This design was run with modified .lib files in place of the original ASAP7 PDK's. Gate delays, capacitances and power were changed (see the excerpt below), so these are not the results of the original ASAP7. The PDK's .lef, .gds and wire RC files are unchanged.

<file path="src/rtl/wb_pkg.sv">
// Shared definitions for the register-file write-port controller:
// address width, producer indices and the write-request record.
package wb_pkg;

  localparam int REG_ADDR_W      = 5;
  localparam int XLEN_DEFAULT    = 32;
  localparam int NUM_SRC_DEFAULT = 3;

  localparam int SRC_ALU = 0;
  localparam int SRC_MUL = 1;
  localparam int SRC_LSU = 2;

  typedef struct packed {
    logic [REG_ADDR_W-1:0]   rd_addr;
    logic [XLEN_DEFAULT-1:0] rd_data;
  } wb_req_t;

endpackage

</file>
<file path="src/rtl/wb_port_ctrl_if.sv">
// Producer handshake, issue/hazard query and register-file write bundle.
// The slave modport is the controller; the master modport is its environment.
interface wb_port_ctrl_if import wb_pkg::*; #(
  parameter int NUM_SRC = NUM_SRC_DEFAULT,
  parameter int XLEN    = XLEN_DEFAULT
);

  logic [NUM_SRC-1:0]                  src_valid_i;
  logic [NUM_SRC-1:0]                  src_ready_o;
  logic [NUM_SRC-1:0][REG_ADDR_W-1:0]  src_rd_addr_i;
  logic [NUM_SRC-1:0][XLEN-1:0]        src_rd_data_i;

  logic                  issue_valid_i;
  logic [REG_ADDR_W-1:0] issue_rd_addr_i;
  logic                  issue_ready_o;
  logic [REG_ADDR_W-1:0] rs1_addr_i;
  logic [REG_ADDR_W-1:0] rs2_addr_i;
  logic                  hazard_o;

  logic                  rd_en_o;
  logic [REG_ADDR_W-1:0] rd_addr_o;
  logic [XLEN-1:0]       rd_data_o;

  modport master (
    output src_valid_i, src_rd_addr_i, src_rd_data_i,
    output issue_valid_i, issue_rd_addr_i, rs1_addr_i, rs2_addr_i,
    input  src_ready_o, issue_ready_o, hazard_o,
    input  rd_en_o, rd_addr_o, rd_data_o
  );

  modport slave (
    input  src_valid_i, src_rd_addr_i, src_rd_data_i,
    input  issue_valid_i, issue_rd_addr_i, rs1_addr_i, rs2_addr_i,
    output src_ready_o, issue_ready_o, hazard_o,
    output rd_en_o, rd_addr_o, rd_data_o
  );

endinterface

</file>
<file path="src/rtl/rr_arbiter.sv">
// Round-robin arbiter: combinational one-hot grant, searching from the
// source after the last winner; the pointer moves only when a grant is given.
module rr_arbiter #(
  parameter int NUM_SRC = 3
) (
  input  logic               clk,
  input  logic               reset_n,
  input  logic               enable,
  input  logic [NUM_SRC-1:0] req,
  output logic [NUM_SRC-1:0] grant
);

  localparam int IDX_W = (NUM_SRC > 1) ? $clog2(NUM_SRC) : 1;
  localparam logic [IDX_W-1:0] LAST_IDX = IDX_W'(NUM_SRC - 1);

  logic [IDX_W-1:0] last_grant;
  logic [IDX_W-1:0] cand;
  logic [IDX_W-1:0] grant_idx;
  logic             found;

  // Grant is suppressed while in reset so nothing is consumed that will be dropped.
  always_comb begin
    grant     = '0;
    grant_idx = last_grant;
    found     = 1'b0;
    cand      = last_grant;
    for (int k = 0; k < NUM_SRC; k++) begin
      cand = (cand == LAST_IDX) ? '0 : cand + 1'b1;
      if (!found && req[cand]) begin
        found     = 1'b1;
        grant_idx = cand;
      end
    end
    if (found && enable && reset_n) begin
      grant[grant_idx] = 1'b1;
    end
  end

  always_ff @(posedge clk or negedge reset_n) begin
    if (!reset_n) begin
      last_grant <= LAST_IDX;
    end else if (|grant) begin
      last_grant <= grant_idx;
    end
  end

endmodule

</file>
<file path="src/rtl/wb_port_ctrl.sv">
// Register-file write-port controller: arbitrates result producers, registers
// the winning write and keeps per-register in-flight counts for RAW detection.
module wb_port_ctrl import wb_pkg::*; #(
  parameter int NUM_SRC = NUM_SRC_DEFAULT,
  parameter int XLEN    = XLEN_DEFAULT,
  parameter int CNT_W   = 2
) (
  input  logic          clk,
  input  logic          reset_n,
  input  logic          stall_i,
  wb_port_ctrl_if.slave bus
);

  localparam int NUM_REGS = 1 << REG_ADDR_W;
  localparam logic [CNT_W-1:0] CNT_MAX = {CNT_W{1'b1}};

  logic [NUM_SRC-1:0]    grant;
  logic [REG_ADDR_W-1:0] sel_addr;
  logic [XLEN-1:0]       sel_data;

  logic                  rd_en_q;
  logic [REG_ADDR_W-1:0] rd_addr_q;
  logic [XLEN-1:0]       rd_data_q;

  logic [CNT_W-1:0]      cnt [NUM_REGS];
  logic [NUM_REGS-1:0]   inc_vec;
  logic [NUM_REGS-1:0]   dec_vec;
  logic                  issue_fire;

  rr_arbiter #(.NUM_SRC(NUM_SRC)) u_arb (
    .clk     (clk),
    .reset_n (reset_n),
    .enable  (!stall_i),
    .req     (bus.src_valid_i),
    .grant   (grant)
  );

  assign bus.src_ready_o = grant;

  always_comb begin
    sel_addr = '0;
    sel_data = '0;
    for (int i = 0; i < NUM_SRC; i++) begin
      if (grant[i]) begin
        sel_addr = bus.src_rd_addr_i[i];
        sel_data = bus.src_rd_data_i[i];
      end
    end
  end

  // A grant to x0 is consumed like any other but never produces a write.
  always_ff @(posedge clk or negedge reset_n) begin
    if (!reset_n) begin
      rd_en_q   <= 1'b0;
      rd_addr_q <= '0;
      rd_data_q <= '0;
    end else if (|grant) begin
      rd_en_q   <= (sel_addr != '0);
      rd_addr_q <= sel_addr;
      rd_data_q <= sel_data;
    end else begin
      rd_en_q   <= 1'b0;
    end
  end

  assign bus.rd_en_o   = rd_en_q;
  assign bus.rd_addr_o = rd_addr_q;
  assign bus.rd_data_o = rd_data_q;

  assign bus.issue_ready_o = (bus.issue_rd_addr_i == '0) ||
                             (cnt[bus.issue_rd_addr_i] != CNT_MAX);
  assign issue_fire = bus.issue_valid_i && bus.issue_ready_o;

  assign bus.hazard_o = ((bus.rs1_addr_i != '0) && (cnt[bus.rs1_addr_i] != '0)) ||
                        ((bus.rs2_addr_i != '0) && (cnt[bus.rs2_addr_i] != '0));

  always_comb begin
    inc_vec = '0;
    dec_vec = '0;
    if (issue_fire && (bus.issue_rd_addr_i != '0)) begin
      inc_vec[bus.issue_rd_addr_i] = 1'b1;
    end
    if (rd_en_q) begin
      dec_vec[rd_addr_q] = 1'b1;
    end
  end

  // x0 never sees an increment, so its entry stays at zero.
  always_ff @(posedge clk or negedge reset_n) begin
    if (!reset_n) begin
      for (int r = 0; r < NUM_REGS; r++) begin
        cnt[r] <= '0;
      end
    end else begin
      for (int r = 0; r < NUM_REGS; r++) begin
        if (inc_vec[r] && !dec_vec[r]) begin
          cnt[r] <= cnt[r] + 1'b1;
        end else if (dec_vec[r] && !inc_vec[r] && (cnt[r] != '0)) begin
          cnt[r] <= cnt[r] - 1'b1;
        end
      end
    end
  end

  retire_without_issue: assert property (
    @(posedge clk) disable iff (!reset_n) rd_en_q |-> (cnt[rd_addr_q] != '0)
  ) else $error("write retired for a register with no outstanding issue");

endmodule

</file>
<file path="src/flat_wrapper.sv">
// flat-port wrapper written by rule: the top's interface ports become plain ports
module wb_port_ctrl_flat import wb_pkg::*;
#(
  parameter int NUM_SRC = NUM_SRC_DEFAULT,
  parameter int XLEN    = XLEN_DEFAULT,
  parameter int CNT_W   = 2
)
  (clk, reset_n, stall_i, bus_src_valid_i, bus_src_rd_addr_i, bus_src_rd_data_i, bus_issue_valid_i, bus_issue_rd_addr_i, bus_rs1_addr_i, bus_rs2_addr_i, bus_src_ready_o, bus_issue_ready_o, bus_hazard_o, bus_rd_en_o, bus_rd_addr_o, bus_rd_data_o);
  wb_port_ctrl_if #(.NUM_SRC(NUM_SRC), .XLEN(XLEN)) bus_i ();
  input  logic clk;
  input  logic reset_n;
  input  logic stall_i;
  input wire logic [$bits(bus_i.src_valid_i)-1:0] bus_src_valid_i;
  input wire logic [$bits(bus_i.src_rd_addr_i)-1:0] bus_src_rd_addr_i;
  input wire logic [$bits(bus_i.src_rd_data_i)-1:0] bus_src_rd_data_i;
  input wire logic [$bits(bus_i.issue_valid_i)-1:0] bus_issue_valid_i;
  input wire logic [$bits(bus_i.issue_rd_addr_i)-1:0] bus_issue_rd_addr_i;
  input wire logic [$bits(bus_i.rs1_addr_i)-1:0] bus_rs1_addr_i;
  input wire logic [$bits(bus_i.rs2_addr_i)-1:0] bus_rs2_addr_i;
  output wire logic [$bits(bus_i.src_ready_o)-1:0] bus_src_ready_o;
  output wire logic [$bits(bus_i.issue_ready_o)-1:0] bus_issue_ready_o;
  output wire logic [$bits(bus_i.hazard_o)-1:0] bus_hazard_o;
  output wire logic [$bits(bus_i.rd_en_o)-1:0] bus_rd_en_o;
  output wire logic [$bits(bus_i.rd_addr_o)-1:0] bus_rd_addr_o;
  output wire logic [$bits(bus_i.rd_data_o)-1:0] bus_rd_data_o;
  assign bus_i.src_valid_i = bus_src_valid_i;
  assign bus_i.src_rd_addr_i = bus_src_rd_addr_i;
  assign bus_i.src_rd_data_i = bus_src_rd_data_i;
  assign bus_i.issue_valid_i = bus_issue_valid_i;
  assign bus_i.issue_rd_addr_i = bus_issue_rd_addr_i;
  assign bus_i.rs1_addr_i = bus_rs1_addr_i;
  assign bus_i.rs2_addr_i = bus_rs2_addr_i;
  assign bus_src_ready_o = bus_i.src_ready_o;
  assign bus_issue_ready_o = bus_i.issue_ready_o;
  assign bus_hazard_o = bus_i.hazard_o;
  assign bus_rd_en_o = bus_i.rd_en_o;
  assign bus_rd_addr_o = bus_i.rd_addr_o;
  assign bus_rd_data_o = bus_i.rd_data_o;
  wb_port_ctrl #(.NUM_SRC(NUM_SRC), .XLEN(XLEN), .CNT_W(CNT_W)) u_core (.clk(clk), .reset_n(reset_n), .stall_i(stall_i), .bus(bus_i));
endmodule
</file>
<file path="config.mk">
export PLATFORM = asap7
export DESIGN_NAME = wb_port_ctrl_flat
export DESIGN_NICKNAME = d
export VERILOG_FILES = /design/src/rtl/wb_pkg.sv /design/src/rtl/wb_port_ctrl_if.sv /design/src/rtl/rr_arbiter.sv /design/src/rtl/wb_port_ctrl.sv /design/src/flat_wrapper.sv
export SDC_FILE = /design/constraint.sdc
export NUM_CORES = 1
export LEC_CHECK = 0
export BC_NLDM_LIB_FILES = /design/modified/asap7sc7p5t_AO_RVT_FF_nldm_211120.lib /design/modified/asap7sc7p5t_INVBUF_RVT_FF_nldm_220122.lib /design/modified/asap7sc7p5t_OA_RVT_FF_nldm_211120.lib /design/modified/asap7sc7p5t_SIMPLE_RVT_FF_nldm_211120.lib /design/modified/asap7sc7p5t_SEQ_RVT_FF_nldm_220123.lib
export BUFFER_PORTS_ARGS = -buffer_cell BUFx4_ASAP7_75t_R
export CAP_MARGIN = 20
export CORE_ASPECT_RATIO = 1.4
export CORE_MARGIN = 1
export CORE_UTILIZATION = 50
export CORNER = BC
export CTS_CLUSTER_DIAMETER = 10
export CTS_CLUSTER_SIZE = 8
export DETAILED_ROUTE_END_ITERATION = 12
export PLACE_DENSITY = 0.76
export SLEW_MARGIN = 5
export SYNTH_ARGS = -nofsm -noshare
export SYNTH_HDL_FRONTEND = slang
export SYNTH_SLANG_ARGS = --single-unit
</file>
<file path="constraint.sdc">
# times in ps, capacitances in fF
create_clock -name clk -period 400 [get_ports clk]
set_clock_uncertainty 15 [all_clocks]
set_input_delay 40 -clock clk [delete_from_list [all_inputs] [get_ports clk]]
set_output_delay 40 -clock clk [all_outputs]
set_load 5 [all_outputs]
</file>
<file path="asap7_excerpts/config.mk">
# Excerpt of asap7/config.mk
# A value set with ?= is a default, which the design's own settings replace.
export DONT_USE_CELLS          = *x1p*_ASAP7* *xp*_ASAP7*
export DONT_USE_CELLS          += SDF* ICG*
export PLACE_DENSITY ?= 0.60
export MIN_ROUTING_LAYER       ?= M2
export MIN_CLK_ROUTING_LAYER   ?= M4
export MAX_ROUTING_LAYER       ?= M7
</file>
<file path="asap7_excerpts/tech.lef">
# Excerpt of asap7/lef/asap7_tech_1x_201209.lef
LAYER M2
  TYPE ROUTING ;
  DIRECTION HORIZONTAL ;
  WIDTH 0.018 ;
  PITCH 0.045 0.036 ;
END M2
LAYER M3
  TYPE ROUTING ;
  DIRECTION VERTICAL ;
  PITCH 0.036 ;
  WIDTH 0.018 ;
END M3
LAYER M4
  TYPE ROUTING ;
  DIRECTION HORIZONTAL ;
  PITCH 0.048 ;
  WIDTH 0.024 ;
END M4
LAYER M5
  TYPE ROUTING ;
  DIRECTION VERTICAL ;
  PITCH 0.048 ;
  WIDTH 0.024 ;
END M5
LAYER M6
  TYPE ROUTING ;
  DIRECTION HORIZONTAL ;
  PITCH 0.064 ;
  WIDTH 0.032 ;
END M6
LAYER M7
  TYPE ROUTING ;
  DIRECTION VERTICAL ;
  PITCH 0.064 ;
  WIDTH 0.032 ;
  TYPE ROUTING ;
  DIRECTION VERTICAL ;
END M7
# Excerpt of asap7/lef/asap7sc7p5t_28_R_1x_220121a.lef
SITE asap7sc7p5t
  CLASS CORE ;
  SIZE 0.054 BY 0.270 ;
END asap7sc7p5t
</file>
<file path="asap7_excerpts/setRC.tcl">
# Excerpt of asap7/setRC.tcl
# Resistance in kohm and capacitance in fF, per um of wire. Final timing uses extracted values instead.
set_layer_rc -layer M2 -resistance 4.62311E-02 -capacitance 1.84542E-01
set_layer_rc -layer M3 -resistance 3.63251E-02 -capacitance 1.53955E-01
set_layer_rc -layer M4 -resistance 2.03083E-02 -capacitance 1.89434E-01
set_layer_rc -layer M5 -resistance 1.93005E-02 -capacitance 1.71593E-01
set_layer_rc -layer M6 -resistance 1.18619E-02 -capacitance 1.76146E-01
set_layer_rc -layer M7 -resistance 1.25311E-02 -capacitance 1.47030E-01
set_wire_rc -signal -resistance 3.23151E-02 -capacitance 1.73323E-01
set_wire_rc -clock -resistance 5.13971E-02 -capacitance 1.44549E-01
</file>
<file path="asap7_excerpts/modified/cells.lib">
/* Modified .lib (not the original ASAP7 values) */
/* Excerpt of the modified library that the flow read. Cells: for some kinds of gate, the type with
   the most total area after synthesis of run 1. Some cells of the worst setup path after synthesis
   of run 1 are included. Delay tables are given for some arcs of that path, cut to the rows and
   columns near its slews and loads. Where several tables fit an arc's edges, the slowest sets its
   delay; tables that set no delay on this path are left out. The other tables are samples, cut to
   their first index points. All files have the units and conditions of the first. Everything else
   is left out. */
/* /design/modified/asap7sc7p5t_AO_RVT_FF_nldm_211120.lib (modified) */
library (asap7sc7p5t_AO_RVT_FF_nldm_211120) {
  delay_model : table_lookup;
  capacitive_load_unit (1,ff);
  leakage_power_unit : "1pW";
  time_unit : "1ps";
  voltage_unit : "1V";
  nom_voltage : 0.77;
  lu_table_template (delay_template_7x7_x1) {
    variable_1 : input_net_transition;
    variable_2 : total_output_net_capacitance;
  }
  power_lut_template (power_template_7x7_x1) {
    variable_1 : input_transition_time;
    variable_2 : total_output_net_capacitance;
  }
  cell (AO211x2_ASAP7_75t_R) {
    area : 0.23328;
    pin (Y) {
      direction : output;
      function : "(A1 * A2) + (B) + (C)";
      timing () {
        related_pin : "A1";
        timing_sense : positive_unate;
        timing_type : combinational;
        cell_rise (delay_template_7x7_x1) {
          index_1 ("10, 20, 40");
          index_2 ("1.44, 2.88, 5.76");
          values ( \
            "32.2728, 36.2781, 42.9982", \
            "36.6509, 40.6117, 47.3309", \
            "44.2113, 48.2197, 54.9931" \
          );
        }
      }
    }
    pin (A1) {
      direction : input;
      capacitance : 1.23881;
    }
    pin (A2) {
      direction : input;
      capacitance : 1.17389;
    }
    pin (B) {
      direction : input;
      capacitance : 1.12069;
    }
    pin (C) {
      direction : input;
      capacitance : 1.17064;
    }
  }
  cell (AO21x1_ASAP7_75t_R) {
    area : 0.08748;
    leakage_power () {
      value : 67.2524;
    }
    pin (Y) {
      direction : output;
      function : "(A1 * A2) + (B)";
      internal_power () {
        related_pin : "B";
        when : "(!A1 * !A2)";
        rise_power (power_template_7x7_x1) {
          index_1 ("5, 10");
          index_2 ("0.72, 1.44");
          values ( \
            "0.112107, 0.117381", \
            "0.106724, 0.111064" \
          );
        }
      }
    }
    pin (A1) {
      direction : input;
      capacitance : 0.76881;
    }
    pin (A2) {
      direction : input;
      capacitance : 0.786375;
    }
    pin (B) {
      direction : input;
      capacitance : 0.786734;
    }
  }
}
/* /design/modified/asap7sc7p5t_INVBUF_RVT_FF_nldm_220122.lib (modified) */
library (asap7sc7p5t_INVBUF_RVT_FF_nldm_211120) {
  lu_table_template (delay_template_7x7_x1) {
    variable_1 : input_net_transition;
    variable_2 : total_output_net_capacitance;
  }
  cell (BUFx2_ASAP7_75t_R) {
    area : 0.0729;
    leakage_power () {
      value : 109.593;
    }
    pin (Y) {
      direction : output;
      function : "A";
      timing () {
        related_pin : "A";
        timing_sense : positive_unate;
        timing_type : combinational;
        cell_rise (delay_template_7x7_x1) {
          index_1 ("10, 20, 40");
          index_2 ("2.88, 5.76");
          values ( \
            "21.8533, 27.229", \
            "25.4143, 30.7764", \
            "30.371, 35.7508" \
          );
        }
      }
    }
    pin (A) {
      direction : input;
      capacitance : 0.536649;
    }
  }
  cell (INVx1_ASAP7_75t_R) {
    area : 0.04374;
    leakage_power () {
      value : 34.5732;
    }
    pin (Y) {
      direction : output;
      function : "!A";
      timing () {
        related_pin : "A";
        timing_sense : negative_unate;
        timing_type : combinational;
        cell_rise (delay_template_7x7_x1) {
          index_1 ("5, 10, 20");
          index_2 ("0.72, 1.44, 2.88");
          values ( \
            "4.89066, 6.75026, 10.3917", \
            "6.28242, 8.33379, 11.9588", \
            "8.25202, 10.9769, 15.2706" \
          );
        }
      }
    }
    pin (A) {
      direction : input;
      capacitance : 0.793111;
    }
  }
}
/* /design/modified/asap7sc7p5t_OA_RVT_FF_nldm_211120.lib (modified) */
library (asap7sc7p5t_OA_RVT_FF_nldm_211120) {
  lu_table_template (delay_template_7x7_x1) {
    variable_1 : input_net_transition;
    variable_2 : total_output_net_capacitance;
  }
  power_lut_template (power_template_7x7_x1) {
    variable_1 : input_transition_time;
    variable_2 : total_output_net_capacitance;
  }
  cell (OA21x2_ASAP7_75t_R) {
    area : 0.10206;
    leakage_power () {
      value : 140.888;
    }
    pin (Y) {
      direction : output;
      function : "(A1 * B) + (A2 * B)";
      internal_power () {
        related_pin : "B";
        when : "(!A1 * A2)";
        rise_power (power_template_7x7_x1) {
          index_1 ("5, 10, 20");
          index_2 ("1.44, 2.88");
          values ( \
            "0.252054, 0.263718", \
            "0.245205, 0.256095", \
            "0.239684, 0.247477" \
          );
        }
      }
    }
    pin (A1) {
      direction : input;
      capacitance : 0.698743;
    }
    pin (A2) {
      direction : input;
      capacitance : 0.732794;
    }
    pin (B) {
      direction : input;
      capacitance : 0.719043;
    }
  }
  cell (OA33x2_ASAP7_75t_R) {
    area : 0.1458;
    pin (Y) {
      direction : output;
      function : "(A1 * B1) + (A1 * B2) + (A1 * B3) + (A2 * B1) + (A2 * B2) + (A2 * B3) + (A3 * B1) + (A3 * B2) + (A3 * B3)";
      timing () {
        related_pin : "B1";
        timing_sense : positive_unate;
        timing_type : combinational;
        when : "(A1 * !A2 * !A3 * !B2 * !B3)";
        cell_fall (delay_template_7x7_x1) {
          index_1 ("10, 20");
          index_2 ("1.44, 2.88, 5.76");
          values ( \
            "39.5499, 44.3975, 52.053", \
            "41.8313, 46.6766, 54.3169" \
          );
        }
      }
    }
    pin (A1) {
      direction : input;
      capacitance : 0.65374;
    }
    pin (A2) {
      direction : input;
      capacitance : 0.62083;
    }
    pin (A3) {
      direction : input;
      capacitance : 0.693302;
    }
    pin (B1) {
      direction : input;
      capacitance : 0.692506;
    }
    pin (B2) {
      direction : input;
      capacitance : 0.670556;
    }
    pin (B3) {
      direction : input;
      capacitance : 0.733239;
    }
  }
}
/* /design/modified/asap7sc7p5t_SIMPLE_RVT_FF_nldm_211120.lib (modified) */
library (asap7sc7p5t_SIMPLE_RVT_FF_nldm_250407) {
  lu_table_template (delay_template_7x7) {
    variable_1 : input_net_transition;
    variable_2 : total_output_net_capacitance;
  }
  cell (AND3x1_ASAP7_75t_R) {
    area : 0.08748;
    cell_leakage_power : 61.2582;
    leakage_power () {
      value : 61.2582;
    }
    pin (Y) {
      direction : output;
      function : "(A * B * C)";
      timing () {
        related_pin : "A";
        timing_sense : positive_unate;
        timing_type : combinational;
        cell_rise (delay_template_7x7) {
          index_1 ("5, 10, 20");
          index_2 ("0.72, 1.44");
          values ( \
            "14.7516, 17.1492", \
            "15.9277, 18.3119", \
            "18.2589, 20.6556" \
          );
        }
      }
    }
    pin (A) {
      direction : input;
      capacitance : 0.757854;
    }
    pin (B) {
      direction : input;
      capacitance : 0.710439;
    }
    pin (C) {
      direction : input;
      capacitance : 0.748684;
    }
  }
  cell (NAND2x1_ASAP7_75t_R) {
    area : 0.08748;
    cell_leakage_power : 110.264;
    leakage_power () {
      value : 110.264;
    }
    pin (Y) {
      direction : output;
      function : "(!A) + (!B)";
      timing () {
        related_pin : "A";
        timing_sense : negative_unate;
        timing_type : combinational;
        cell_fall (delay_template_7x7) {
          index_1 ("10, 20, 40");
          index_2 ("0.72, 1.44");
          values ( \
            "6.39619, 8.02814", \
            "7.47871, 9.3612", \
            "8.76533, 11.1635" \
          );
        }
      }
    }
    pin (A) {
      direction : input;
      capacitance : 1.30557;
    }
    pin (B) {
      direction : input;
      capacitance : 1.30747;
    }
  }
  cell (NOR2x1_ASAP7_75t_R) {
    area : 0.08748;
    cell_leakage_power : 46.7904;
    leakage_power () {
      value : 46.7904;
    }
    pin (Y) {
      direction : output;
      function : "(!A * !B)";
      timing () {
        related_pin : "A";
        timing_sense : negative_unate;
        timing_type : combinational;
        cell_rise (delay_template_7x7) {
          index_1 ("5, 10, 20");
          index_2 ("0.72, 1.44");
          values ( \
            "11.3263, 14.4797", \
            "13.3608, 16.6148", \
            "15.9818, 19.8615" \
          );
        }
      }
    }
    pin (A) {
      direction : input;
      capacitance : 1.20928;
    }
    pin (B) {
      direction : input;
      capacitance : 1.22565;
    }
  }
  cell (OR2x2_ASAP7_75t_R) {
    area : 0.08748;
    cell_leakage_power : 86.5072;
    leakage_power () {
      value : 86.5072;
    }
    pin (Y) {
      direction : output;
      function : "(A) + (B)";
    }
    pin (A) {
      direction : input;
      capacitance : 0.522448;
    }
    pin (B) {
      direction : input;
      capacitance : 0.520558;
    }
  }
  cell (OR4x1_ASAP7_75t_R) {
    area : 0.10206;
    pin (Y) {
      direction : output;
      function : "(A) + (B) + (C) + (D)";
      timing () {
        related_pin : "D";
        timing_sense : positive_unate;
        timing_type : combinational;
        cell_fall (delay_template_7x7) {
          index_1 ("5, 10, 20");
          index_2 ("0.72, 1.44, 2.88");
          values ( \
            "42.0377, 46.7859, 54.5525", \
            "43.3495, 48.0942, 55.8525", \
            "45.8347, 50.5925, 58.3504" \
          );
        }
      }
    }
    pin (A) {
      direction : input;
      capacitance : 0.597806;
    }
    pin (B) {
      direction : input;
      capacitance : 0.558417;
    }
    pin (C) {
      direction : input;
      capacitance : 0.557224;
    }
    pin (D) {
      direction : input;
      capacitance : 0.573703;
    }
  }
  cell (TIEHIx1_ASAP7_75t_R) {
    area : 0.04374;
    cell_leakage_power : 1.49618;
    leakage_power () {
      value : 1.49618;
    }
    pin (H) {
      direction : output;
      function : "1";
    }
  }
}
/* /design/modified/asap7sc7p5t_SEQ_RVT_FF_nldm_220123.lib (modified) */
library (asap7sc7p5t_SEQ_RVT_FF_nldm_220123) {
  lu_table_template (delay_template_7x7) {
    variable_1 : input_net_transition;
    variable_2 : total_output_net_capacitance;
  }
  power_lut_template (passive_power_template_7x1) {
    variable_1 : input_transition_time;
  }
  cell (DFFASRHQNx1_ASAP7_75t_R) {
    area : 0.37908;
    leakage_power () {
      value : 188.764;
    }
    pin (QN) {
      direction : output;
      function : "IQN";
      timing () {
        related_pin : "CLK";
        timing_sense : non_unate;
        timing_type : rising_edge;
        cell_rise (delay_template_7x7) {
          index_1 ("5, 10, 20");
          index_2 ("0.72, 1.44, 2.88");
          values ( \
            "65.0213, 71.2374, 81.4975", \
            "67.6878, 73.9218, 84.1868", \
            "72.4536, 78.6882, 88.9523" \
          );
        }
      }
    }
    pin (CLK) {
      direction : input;
      capacitance : 0.573593;
      internal_power () {
        when : "(!D * !RESETN * !SETN * !QN)";
        rise_power (passive_power_template_7x1) {
          index_1 ("5, 10");
          values ( \
            "0.41478, 0.408778" \
          );
        }
      }
    }
    pin (D) {
      direction : input;
      capacitance : 0.710709;
    }
    pin (RESETN) {
      direction : input;
      capacitance : 0.915316;
    }
    pin (SETN) {
      direction : input;
      capacitance : 1.32748;
    }
    ff (IQN,IQNN) {
      clear : "!SETN";
      clocked_on : "CLK";
      next_state : "!D";
      preset : "!RESETN";
    }
  }
}
</file>
(results with the modified .lib)
# The excerpt's cells in the synthesized netlist of run 1
# synth_cells_by_type
cell,n,total_area_um2
DFFASRHQNx1,104,39.424
OA21x2,129,13.166
AO21x1,114,9.973
AND3x1,96,8.398
NAND2x1,70,6.124
BUFx2,80,5.832
INVx1,123,5.380
AO211x2,16,3.732
NOR2x1,41,3.587
OR2x2,31,2.712
OR4x1,18,1.837
OA33x2,1,0.146
TIEHIx1,1,0.044
types not in the excerpt (20),284,33.490
total,1108,133.844

# Cell delays on the worst setup path before layout of run 1
# Ideal clock, no wire load.
# synth_launch
kind,register -> register
launch_clk_at_ps,0.0
# synth_arcs
cell,arc,edges,input_transition_ps,fanout,output_load_fF,cell_delay_ps,t_out_ps
DFFASRHQNx1,CLK->QN,rise->rise,0.0,1,0.54,60.8,60.8
BUFx2,A->Y,rise->rise,21.4,4,4.96,29.6,90.4
NAND2x1,A->Y,rise->fall,23.5,1,0.49,7.1,97.5
OA211x2,B->Y,fall->fall,7.4,1,0.73,36.7,134.1
OA21x2,A2->Y,fall->fall,13.9,1,0.57,26.5,160.6
OR4x1,D->Y,fall->fall,8.9,1,0.69,42.9,203.5
OA33x2,B1->Y,fall->fall,16.1,1,0.71,38.5,241.9
OA21x2,B->Y,fall->fall,15.0,5,3.63,27.7,269.6
BUFx4f,A->Y,fall->fall,19.9,10,8.34,28.0,297.6
BUFx3,A->Y,fall->fall,18.2,10,7.60,29.1,326.7
OAI21x1,A1->Y,fall->rise,20.8,2,1.77,22.2,348.9
AO211x2,A1->Y,rise->rise,28.0,1,0.71,37.6,386.5
# synth_capture
arrival_ps,386.5
t_required_ps,358.5
setup_slack_ps,-28.0

(results with the modified .lib)
==> summary.txt, run 1 <==
Run status
  • Status: finished with violations
  • Failing checks: negative setup slack

STA
  • F_max: between 2000 and 2500 MHz
  • Tcrit/Tclk final: 117%
  • Final Hold Viols: 0
  • Setup_tns: -3017 ps
  • Worst slew pin tran: 275 ps
  • Slew margin rel.: ~14%
  • Final WS setup: -68.3 ps
  • Final min period: about 470 ps
  • Max Slew Vio Count: 0
  • RSZ-0062 raised after global routing: true
  • Final Setup Violations: 65
  • Worst hold slack: a little under 5 ps

Synthesis
  • Most common cell in the netlist: OA21x2
  • Main flop type after synthesis: DFFASRHQNx1
  • Mapped Area: 134 µm²
  • Top cell type's share of synthesized area: 29.5%
  • Sequential-to-total area share from yosys stat: 29.5%
  • Yosys reg bits: approximately 100
  • Post-synthesis cell count: 1,108
  • Count of cell types in the netlist: 33
  • Synth warn: 1
  • Cell taking the most area after synthesis: DFFASRHQNx1
  • Syn avg cell area: around 0.12 µm²
  • Top cells by area, synth: DFFASRHQNx1 (29%), OA21x2 (9.8%), AO21x1 (7.5%), AND3x1 (6.3%), NAND2x1 (4.6%)
  • Top cells by count, synth: OA21x2 (129), INVx1 (123), AO21x1 (114), DFFASRHQNx1 (104), AND3x1 (96)
  • Async S/R FF share, synth: 100%

Floorplanning
  • Site Rows: 71
  • Die Y: roughly 21 µm
  • DIE AREA: 338 µm²
  • Initial Util: between 50% and 60%
  • Die Wd: around 16 µm
  • Placeable Area: about 260 µm²
  • IO Pins: about 180

Clocking
  • CTS tree: built
  • Worst-skew pair later-pin latency: roughly 70 ps
  • Clock slew at reported path FFs: about 33 ps
  • CTS Sinks: 104
  • H-tree depth: 3
  • Number of CTS-inserted buffers: 9
  • CTS root buf: BUFx4
  • CTS Buffer Depth: 2

Placed design
  • Routability cong.: a little over 0.6
  • DP Worst Slack: -54.7 ps
  • Dpl hpwl: around 3.0 mm
  • I/O Buffers: roughly 180

Global route
  • Overflow after GRT: 0
  • Largest net degree at the start of global routing: 76
  • Gr usage total: between 10% and 20%
  • First-pass GRT wire length: between 5 and 6 mm
  • Vias in the first global route: about 12,000

Min path
  • WHS Path Cells: 4
  • Hold crit path type: input port to flop

Detailed routing
  • DR vias: between 10,000 and 15,000
  • Remaining DRCs: 0
  • Vias per cell: between 7 and 8
  • Final wirelength: 3.91 mm
  • Post-route ant nets: 0
  • Wire per inst: roughly 2.3 µm
  • First-pass DRT Iterations: 4
  • Drt initial violations: 311

Setup path
  • R2r worst-path depth: 13
  • Slowest CP cell: DFFASRHQNx1
  • Crit path max-delay family: compound AO/OA/AOI/OAI gates
  • Crit. End Element: output port
  • Worst path depth: 9
  • Critical Path Max Stage Delay: approximately 87 ps
  • WP buf/inv: 2
  • Worst-path maximum fanout: 3
  • Crit-path most repeated cell: OA211x2
  • Kind of critical path: flop to output port
  • Worst EP required: 345 ps
  • Crit-path cells: BUFx3, AND3x1, AO21x1, OR2x2, OA211x2, OR3x1, OA211x2, OAI21x1, BUFx6f
  • Critical path arrival: 413 ps
  • CP Launch Type: flop

Run
  • Maximum Capacitance Violations: 0

Cells and area
  • N_diodes: 0
  • Synth-to-Final Area Change: 37.0%
  • Share of cells above drive strength 1: between 40% and 50%
  • Fillers: about 1,300
  • Final core utilization: between 60% and 70%
  • Layout Nets: between 1,500 and 2,000

Pwr
  • Max VDD drop: 3.86 mV
  • PwrDens: about 12,000 nW/µm²
  • Lkg Pwr: 133 nW
  • Pwr Total: 2.23 mW
report_power, final:
| group | switching [mW] | internal (mW) |
|---|---|---|
| Clock | 0.155 | 0.0972 |
| Combinational | 0.603 | 0.746 |
| Sequential | 0.0652 | 0.566 |
| Total | 0.823 | 1.41 |
sequential cells by signal, indices dropped and copies added (netlist names):
| signal | count |
|---|---|
| u_core.bus.rd_addr_o | 5 |
| u_core.u_arb.last_grant | 2 |
| u_core.cnt | 64 |
| u_core.bus.rd_data_o | 32 |
| u_core.bus.rd_en_o | 1 |
worst reg2reg max path, stage delays in order (launching register included):
cell	delay (ps)
DFFASRHQNx1	83
BUFx3	26
NAND2x1	7
OA211x2	37
OA21x2	26
OR4x1	39
OA33x2	40
OA21x2	27
BUFx6f	27
BUFx12f	26
BUFx12f	19
BUFx6f	26
NOR3x2	12
AO211x2	30
cell type report:
type	count	area, µm²	area share, %
tie	104	4.55	2.48
clock buffer	11	1.17	0.636
multi-input combinational	780	82.4	45.0
clock inverter	5	0.452	0.246
inverter	123	5.42	2.96
tap	142	4.14	2.26
timing repair buffer	441	45.8	25.0
sequential	104	39.4	21.5
what timing repair did:
| item | in CTS | in global routing |
|---|---|---|
| endpoints found under the hold margin | 67 | 5 |
| setup endpoints to repair | 66 | 67 |
| cloned | 10 | 0 |
| setup buffers | 32 | 4 |
| pin swaps | 42 | 21 |
| gates resized for setup | 69 | 6 |
| hold buffers | 39 | 5 |
routing by layer:
metal / up-vias / share of wire [%] / track usage (%) / routed length, µm
M4: 103 / 14 / 6.11 / 550
M2: 6655 / 29 / 27.0 / 1140
M1: 4715 / - / - / -
M7: - / 0 / 0 / 0
M3: 971 / 53 / 30.9 / 2080
M6: 0 / 0 / 0 / 0
M5: 0 / 3.8 / 4.14 / 147
through the flow:
stage               cell area (µm²)  instances
detailed placement              170       1605
CTS                             183       1702
global placement                170       1605
floorplan                       141       1211
global route                    183       1710
finish                          183       1710
final timing paths:
kind | start | to | slack (ps)
max | u_core.cnt[33] | bus_hazard_o | -68
min | bus_src_rd_data_i[93] | u_core.bus.rd_data_o[29] | 5
max reg2reg | u_core.cnt[45] | u_core.cnt[36] | -62
min reg2reg | u_core.bus.rd_data_o[18] | u_core.bus.rd_data_o[18] | 63
max in group asynchronous | reset_n | u_core.u_arb.last_grant[1] | 167
min in group asynchronous | reset_n | u_core.cnt[29] | 14
logic make-up after synthesis:
kind of cell           after synthesis  synth area share, %
AND/OR/NAND/NOR                    374                 26.3
flip-flops                         104                 29.5
other                                1               0.0327
AO/OA/AOI/OAI                      406                 34.1
buffers and inverters              223                 10.1
layout by cell type (no fill, tap or decap), types with 5 or more instances in the layout:
| cell type | netlist | layout |
|---|---|---|
| INVx1 | 123 | 121 |
| NOR3x1 | 16 | 5 |
| OA22x2 | 11 | 11 |
| AND2x2 | 43 | 42 |
| AND5x1 | 30 | 30 |
| AOI211x1 | 14 | 14 |
| DFFASRHQNx1 | 104 | 104 |
| NOR3x2 | 0 | 11 |
| AND3x1 | 96 | 96 |
| OA21x2 | 129 | 129 |
| TIEHIx1 | 1 | 104 |
| OA211x2 | 50 | 50 |
| OAI21x1 | 37 | 37 |
| OR4x1 | 18 | 18 |
| OR2x2 | 31 | 30 |
| AO21x1 | 114 | 114 |
| NAND2x1 | 70 | 70 |
| AND4x1 | 6 | 6 |
| AO32x1 | 6 | 6 |
| NOR2x1 | 41 | 41 |
| AO211x2 | 16 | 16 |
| OR3x1 | 21 | 21 |
| BUFx4 | 0 | 183 |
| BUFx6f | 2 | 23 |
| BUFx3 | 12 | 176 |
| AO22x1 | 21 | 20 |
| BUFx12f | 2 | 22 |
| BUFx2 | 80 | 46 |
Note: power is estimated with default switching activity, not from simulation.
==> run 2: changes to the inputs <==
- BUFFER_PORTS_ARGS: -buffer_cell BUFx4_ASAP7_75t_R -> -buffer_cell BUFx2_ASAP7_75t_R
(results with the modified .lib)
==> summary.txt, run 2 (synthesis results as in run 1) <==
Placed design
  • Routability cong.: 0.599 (-0.98%)
  • I/O Buffers: 175 (unchanged)
  • Dpl hpwl: 2.82 mm (-4.6%)
  • DP Worst Slack: -57.4 ps (-2.67 ps)

STA
  • F_max: 2100 MHz (-1.8%)
  • Final Hold Viols: 0 (unchanged)
  • Final WS setup: -76.9 ps (-8.58 ps)
  • Worst hold slack: 5.83 ps (+0.869 ps)
  • Final min period: 477 ps (+8.58 ps)
  • Slew margin rel.: 35.1% (+21 points)
  • Setup_tns: -3598 ps (-581 ps)
  • Tcrit/Tclk final: 119% (+2.1 points)
  • Final Setup Violations: 66 (+1.5%)
  • RSZ-0062 raised after global routing: true
  • Max Slew Vio Count: 0 (unchanged)
  • Worst slew pin tran: 208 ps (-67.3 ps)

Clocking
  • CTS Buffer Depth: 2 (unchanged)
  • CTS root buf: BUFx4
  • Number of CTS-inserted buffers: 9 (unchanged)
  • Worst-skew pair later-pin latency: 73 ps (+3 ps)
  • H-tree depth: 3 (unchanged)
  • CTS tree: built
  • Clock slew at reported path FFs: 36 ps (+3 ps)
  • CTS Sinks: 104 (unchanged)

Cells and area
  • Max reg flops: 64 (unchanged)
  • Share of cells above drive strength 1: 50.6% (+2.6 points)
  • Synth-to-Final Area Change: 38.5%
  • Fillers: 1,246 (-6.7%)
  • N_diodes: 0 (unchanged)
  • Layout Nets: 1,774 (+4.6%)
  • Most frequent cells in the layout: BUFx2 (278), BUFx3 (185), OA21x2 (129)
  • Most common cell after layout, fill and taps aside: BUFx2
  • Final core utilization: 70.2% (+0.77 points)
  • Top reg by flops: u_core.cnt

Floorplanning
  • Site Rows: 71 (unchanged)
  • Die Wd: 15.8 µm (unchanged)
  • Die Y: 21.4 µm (unchanged)
  • DIE AREA: 338 µm² (unchanged)
  • Initial Util: 50.7% (unchanged)
  • IO Pins: 176 (unchanged)
  • Placeable Area: 264 µm² (unchanged)

Pwr
  • Pwr Total: 2.24 mW (+0.18%)
  • Sequential Power Share: 28.0% (-0.3 points)
  • Power Internal: 1.39 mW (-1.3%)
  • PwrDens: 12,100 nW/µm² (-0.92%)
  • Logic pwr share: 60.1% (-0.3 points)
  • Clock power share: 11.8% (+0.5 points)
  • Switch Pwr: 0.845 mW (+2.6%)
  • Sw Ratio: 37.8% (+0.91 points)
  • Lkg Pwr: 133 nW (+0.20%)
  • Max VDD drop: 3.77 mV (-2.3%)

Detailed routing
  • Routed M3 length: 2.19 mm (+5.3%)
  • Remaining DRCs: 0 (unchanged)
  • Wire per inst: 2.30 µm (+0.31%)
  • DR vias: 13,200 (+5.9%)
  • Drt initial violations: 259 (-17%)
  • First-pass DRT Iterations: 4 (unchanged)
  • Final wirelength: 4.10 mm (+4.9%)
  • Vias per cell: 7.37 (+1.3%)
  • DR top layer: M5
  • M4 routed WL: 605 µm (+10%)
  • Post-route ant nets: 0 (unchanged)
  • DRT M2 WL: 1.18 mm (+3.2%)

Setup path
  • Kind of critical path: flop to output port
  • Crit-path cells: BUFx3, BUFx3, NAND2x1, OA211x2, AO21x1, OR5x1, OA21x2, INVx2, BUFx6f, BUFx6f
  • Crit. End Element: output port
  • CP Launch Type: flop
  • Critical path arrival: 422 ps (+9 ps)
  • Worst EP required: 345 ps (about the same)
  • Crit path max-delay family: compound AO/OA/AOI/OAI gates
  • WP buf/inv: 5 (+3)
  • Worst-path maximum fanout: 5 (+2)
  • Critical Path Max Stage Delay: 86 ps (about the same)
  • Slowest CP cell: DFFASRHQNx1

Min path
  • Hold crit path type: input port to flop

Run status
  • Status: finished with violations
  • Failing checks: negative setup slack

Global route
  • Vias in the first global route: 12,000 (+2.9%)
  • First-pass GRT wire length: 6.08 mm (+1.4%)
  • Overflow after GRT: 0 (unchanged)
  • Gr usage total: 14.1% (+0.066 points)
  • Largest net degree at the start of global routing: 72 (-5.3%)

Run
  • Maximum Capacitance Violations: 0 (unchanged)
run 2: power by group through the flow:
stage                     Clock (mW)  Combinational (mW)  Sequential (mW)
after floorplan                    0               0.794            0.650
after global placement             0                1.13            0.640
after detailed placement           0                1.14            0.641
after CTS                      0.265                1.24            0.627
after global routing           0.276                1.38            0.633
final                          0.265                1.34            0.627
run 2: worst reg2reg max path, stage by stage, from the launching register on:
cell         delay (ps)
DFFASRHQNx1          86
BUFx3                24
BUFx3                17
NAND2x1               7
OA211x2              40
AO21x1               23
OR5x1                59
OA21x2               38
BUFx6f               29
BUFx12f              25
BUFx12f              29
OAI21x1              20
AO211x2              34
run 2: cell type report:
cell class	instances	area [µm²]	share of cell area [%]
tie cells	104	4.55	2.45
flip-flops and latches	104	39.4	21.3
multi-input cells	780	82.6	44.6
clock inverters	5	0.671	0.362
repair buffers	519	47.4	25.5
well taps	142	4.14	2.23
inverters	123	5.42	2.93
clock buffers	11	1.21	0.653
run 2: layer usage:
layer,up-vias,track usage [%]
M1,4870,-
M2,7037,28.0
M3,1155,31.3
M4,116,5.14
M5,0,3.92
M6,0,0
M7,-,0
run 2: worst paths after layout:
kind | from | end | slack (ps) | depth (start not counted)
worst max-delay path | u_core.cnt[46] | bus_issue_ready_o | -77 | 10
worst min-delay path | bus_src_rd_addr_i[12] | u_core.bus.rd_addr_o[2] | 6 | 4
worst max register to register | u_core.cnt[46] | u_core.cnt[60] | -68 | 12
worst min register to register | u_core.bus.rd_data_o[23] | u_core.bus.rd_data_o[23] | 63 | 2
max in group asynchronous | reset_n | u_core.u_arb.last_grant[1] | 197 | 6
min in group asynchronous | reset_n | u_core.cnt[17] | 9 | 5
run 2: repair_timing:
| action | CTS | global route |
|---|---|---|
| resized for setup | 41 | 54 |
| hold buffers | 106 | 2 |
| setup endpoints to repair | 66 | 94 |
| hold endpoints to repair | 71 | 2 |
| pin swaps | 11 | 44 |
| gates cloned | 7 | 6 |
| setup buffers | 30 | 22 |
run 2: stage by stage:
step	cell area, µm²	std cells
5_1_grt	185	1788
2_1_floorplan	141	1211
3_3_place_gp	165	1603
4_1_cts	180	1762
3_5_place_dp	165	1603
6_report	185	1788
==> run 3: changes to the inputs <==
- PLACE_DENSITY: 0.76 -> 0.85
(results with the modified .lib)
==> summary.txt, run 3 (synthesis results as in run 1) <==
Run status
  • Status: finished with violations
  • Failing checks: negative setup slack

Setup path
  • Crit. End Element: output port
  • Kind of critical path: flop to output port
  • CP Launch Type: flop
  • Worst-path maximum fanout: 4 (-1)
  • Critical path arrival: 415 ps (-7 ps)
  • R2R Setup Slk: -63 ps (+5 ps)
  • Worst EP required: 345 ps (about the same)

Detailed routing
  • DR vias: 13,400 (+2.0%)
  • Drt initial violations: 287 (+11%)
  • Post-route ant nets: 0 (unchanged)
  • Final wirelength: 4.19 mm (+2.0%)
  • Vias per cell: 7.63 (+3.5%)
  • Wire per inst: 2.38 µm (+3.5%)
  • First-pass DRT Iterations: 4 (unchanged)
  • Remaining DRCs: 0 (unchanged)

Placed design
  • DP Worst Slack: -50.7 ps (+6.69 ps)
  • Routability cong.: 0.634 (+5.9%)
  • Dpl hpwl: 2.88 mm (+2.1%)
  • Placed cell areas: 165 µm² (-0.14%)
  • I/O Buffers: 175 (unchanged)

Clocking
  • Clock slew at reported path FFs: 34 ps (-2 ps)
  • Number of CTS-inserted buffers: 9 (unchanged)
  • CTS Sinks: 104 (unchanged)
  • CTS tree: built
  • H-tree depth: 3 (unchanged)
  • CTS Buffer Depth: 2 (unchanged)
  • CTS root buf: BUFx4
  • Worst-skew pair later-pin latency: 71 ps (-2 ps)

Pwr
  • PwrDens: 12,100 nW/µm² (+0.21%)
  • Clock power share: 11.9% (about the same)
  • Max VDD drop: 3.64 mV (-3.4%)
  • Pwr Total: 2.21 mW (-1.4%)
  • Switch Pwr: 0.838 mW (-0.79%)
  • Logic pwr share: 59.7% (-0.4 points)
  • Power Internal: 1.37 mW (-1.7%)
  • Lkg Pwr: 130 nW (-2.6%)
  • Sw Ratio: 38.0% (+0.22 points)
  • Sequential Power Share: 28.4% (+0.4 points)

Floorplanning
  • Placeable Area: 264 µm² (unchanged)
  • Die Y: 21.4 µm (unchanged)
  • Site Rows: 71 (unchanged)
  • Initial Util: 50.7% (unchanged)
  • IO Pins: 176 (unchanged)
  • DIE AREA: 338 µm² (unchanged)
  • Die Wd: 15.8 µm (unchanged)

Cells and area
  • Most frequent cells in the layout: BUFx2 (272), BUFx3 (170), OA21x2 (129)
  • Synth-to-Final Area Change: 36.4%
  • Layout Nets: 1,749 (-1.4%)
  • Most common cell after layout, fill and taps aside: BUFx2
  • Fillers: 1,120 (-10%)
  • Share of cells above drive strength 1: 49.7% (-0.89 points)
  • Max reg flops: 64 (unchanged)
  • Top reg by flops: u_core.cnt
  • N_diodes: 0 (unchanged)
  • Finished Cell Area: 183 µm² (-1.6%)

STA
  • Tcrit/Tclk final: 118% (-1.7 points)
  • Final Setup Violations: 65 (-1.5%)
  • RSZ-0062 raised after global routing: true
  • Setup_tns: -3204 ps (+393 ps)
  • Final min period: 470 ps (-6.61 ps)
  • Worst slew pin tran: 149 ps (-58.8 ps)
  • Final WS setup: -70.3 ps (+6.61 ps)
  • Final Hold Viols: 0 (unchanged)
  • F_max: 2130 MHz (+1.4%)
  • Slew margin rel.: 53.5% (+18 points)
  • Max Slew Vio Count: 0 (unchanged)

Global route
  • First-pass GRT wire length: 6.36 mm (+4.7%)
  • Vias in the first global route: 12,200 (+1.9%)
  • Largest net degree at the start of global routing: 68 (-5.6%)
  • Overflow after GRT: 0 (unchanged)
  • Gr usage total: 14.8% (+0.63 points)

Min path
  • Hold crit path type: input port to asynchronous set/reset pin

Run
  • Maximum Capacitance Violations: 0 (unchanged)
==> run 3: layout make-up <==
cell class,count,area [µm²],share of cell area [%]
tie,104,4.55,2.49
clock buffer,12,1.31,0.719
timing repair buffer,494,44.8,24.5
clock inverter,4,0.335,0.184
inverter,123,5.44,2.98
tap,142,4.14,2.27
multi-input combinational,780,82.5,45.2
sequential,104,39.4,21.6
==> run 3: per-stage QoR <==
| step | util, % | cells | hold WS [ps] |
|---|---|---|---|
| 3_5_place_dp | 62.5 | 1601 | 54.2 |
| 4_1_cts | 68.6 | 1756 | 2.10 |
| 6_report | 69.1 | 1763 | 1.79 |
| 5_1_grt | 69.1 | 1763 | 2.31 |
| 3_3_place_gp | 62.5 | 1601 | 53.6 |
| 2_1_floorplan | - | 1211 | -20.4 |
==> run 3: path summary, 6_finish.rpt <==
kind                                         endpoint  cells after the start                     start
setup / recovery                         bus_hazard_o                      9            u_core.cnt[35]
hold / removal                         u_core.cnt[20]                      4                   reset_n
setup reg to reg                       u_core.cnt[26]                     12            u_core.cnt[29]
hold reg to reg              u_core.bus.rd_data_o[19]                      2  u_core.bus.rd_data_o[19]
max in group asynchronous  u_core.u_arb.last_grant[1]                      4                   reset_n
min in group clk              u_core.bus.rd_addr_o[1]                      4     bus_src_rd_addr_i[11]
==> run 3: critical path: stages (launching register included) <==
cell,delay [ps]
DFFASRHQNx1,90
BUFx3,32
AND2x2,17
AO21x1,22
OR2x2,28
OA211x2,38
OR3x1,34
OA211x2,41
OAI21x1,16
BUFx3,25
==> run 3: layer usage <==
layer	share of wire [%]	wire length, µm	vias up	global-route usage [%]
M1	-	-	4823	-
M2	28	1170	7148	30.1
M3	53	2220	1383	31.9
M4	16	672	94	5.55
M5	3.0	126	0	3.97
M6	0	0	0	0
M7	0	0	-	0
==> run 3: power by group through the flow <==
stage,Clock [mW],Sequential [mW],Combinational [mW]
after global routing,0.273,0.630,1.35
after CTS,0.260,0.624,1.28
after floorplan,0,0.650,0.794
after detailed placement,0,0.639,1.14
after global placement,0,0.638,1.12
final,0.262,0.626,1.32
==> run 3: repair_timing <==
item                                    CTS  global route
resized for setup                        76            27
gates cloned                             10             3
setup buffers                            26            10
endpoints found under the hold margin   141             0
endpoints found under the setup margin   66            82
pin swaps                                42            19
hold buffers                            103             0
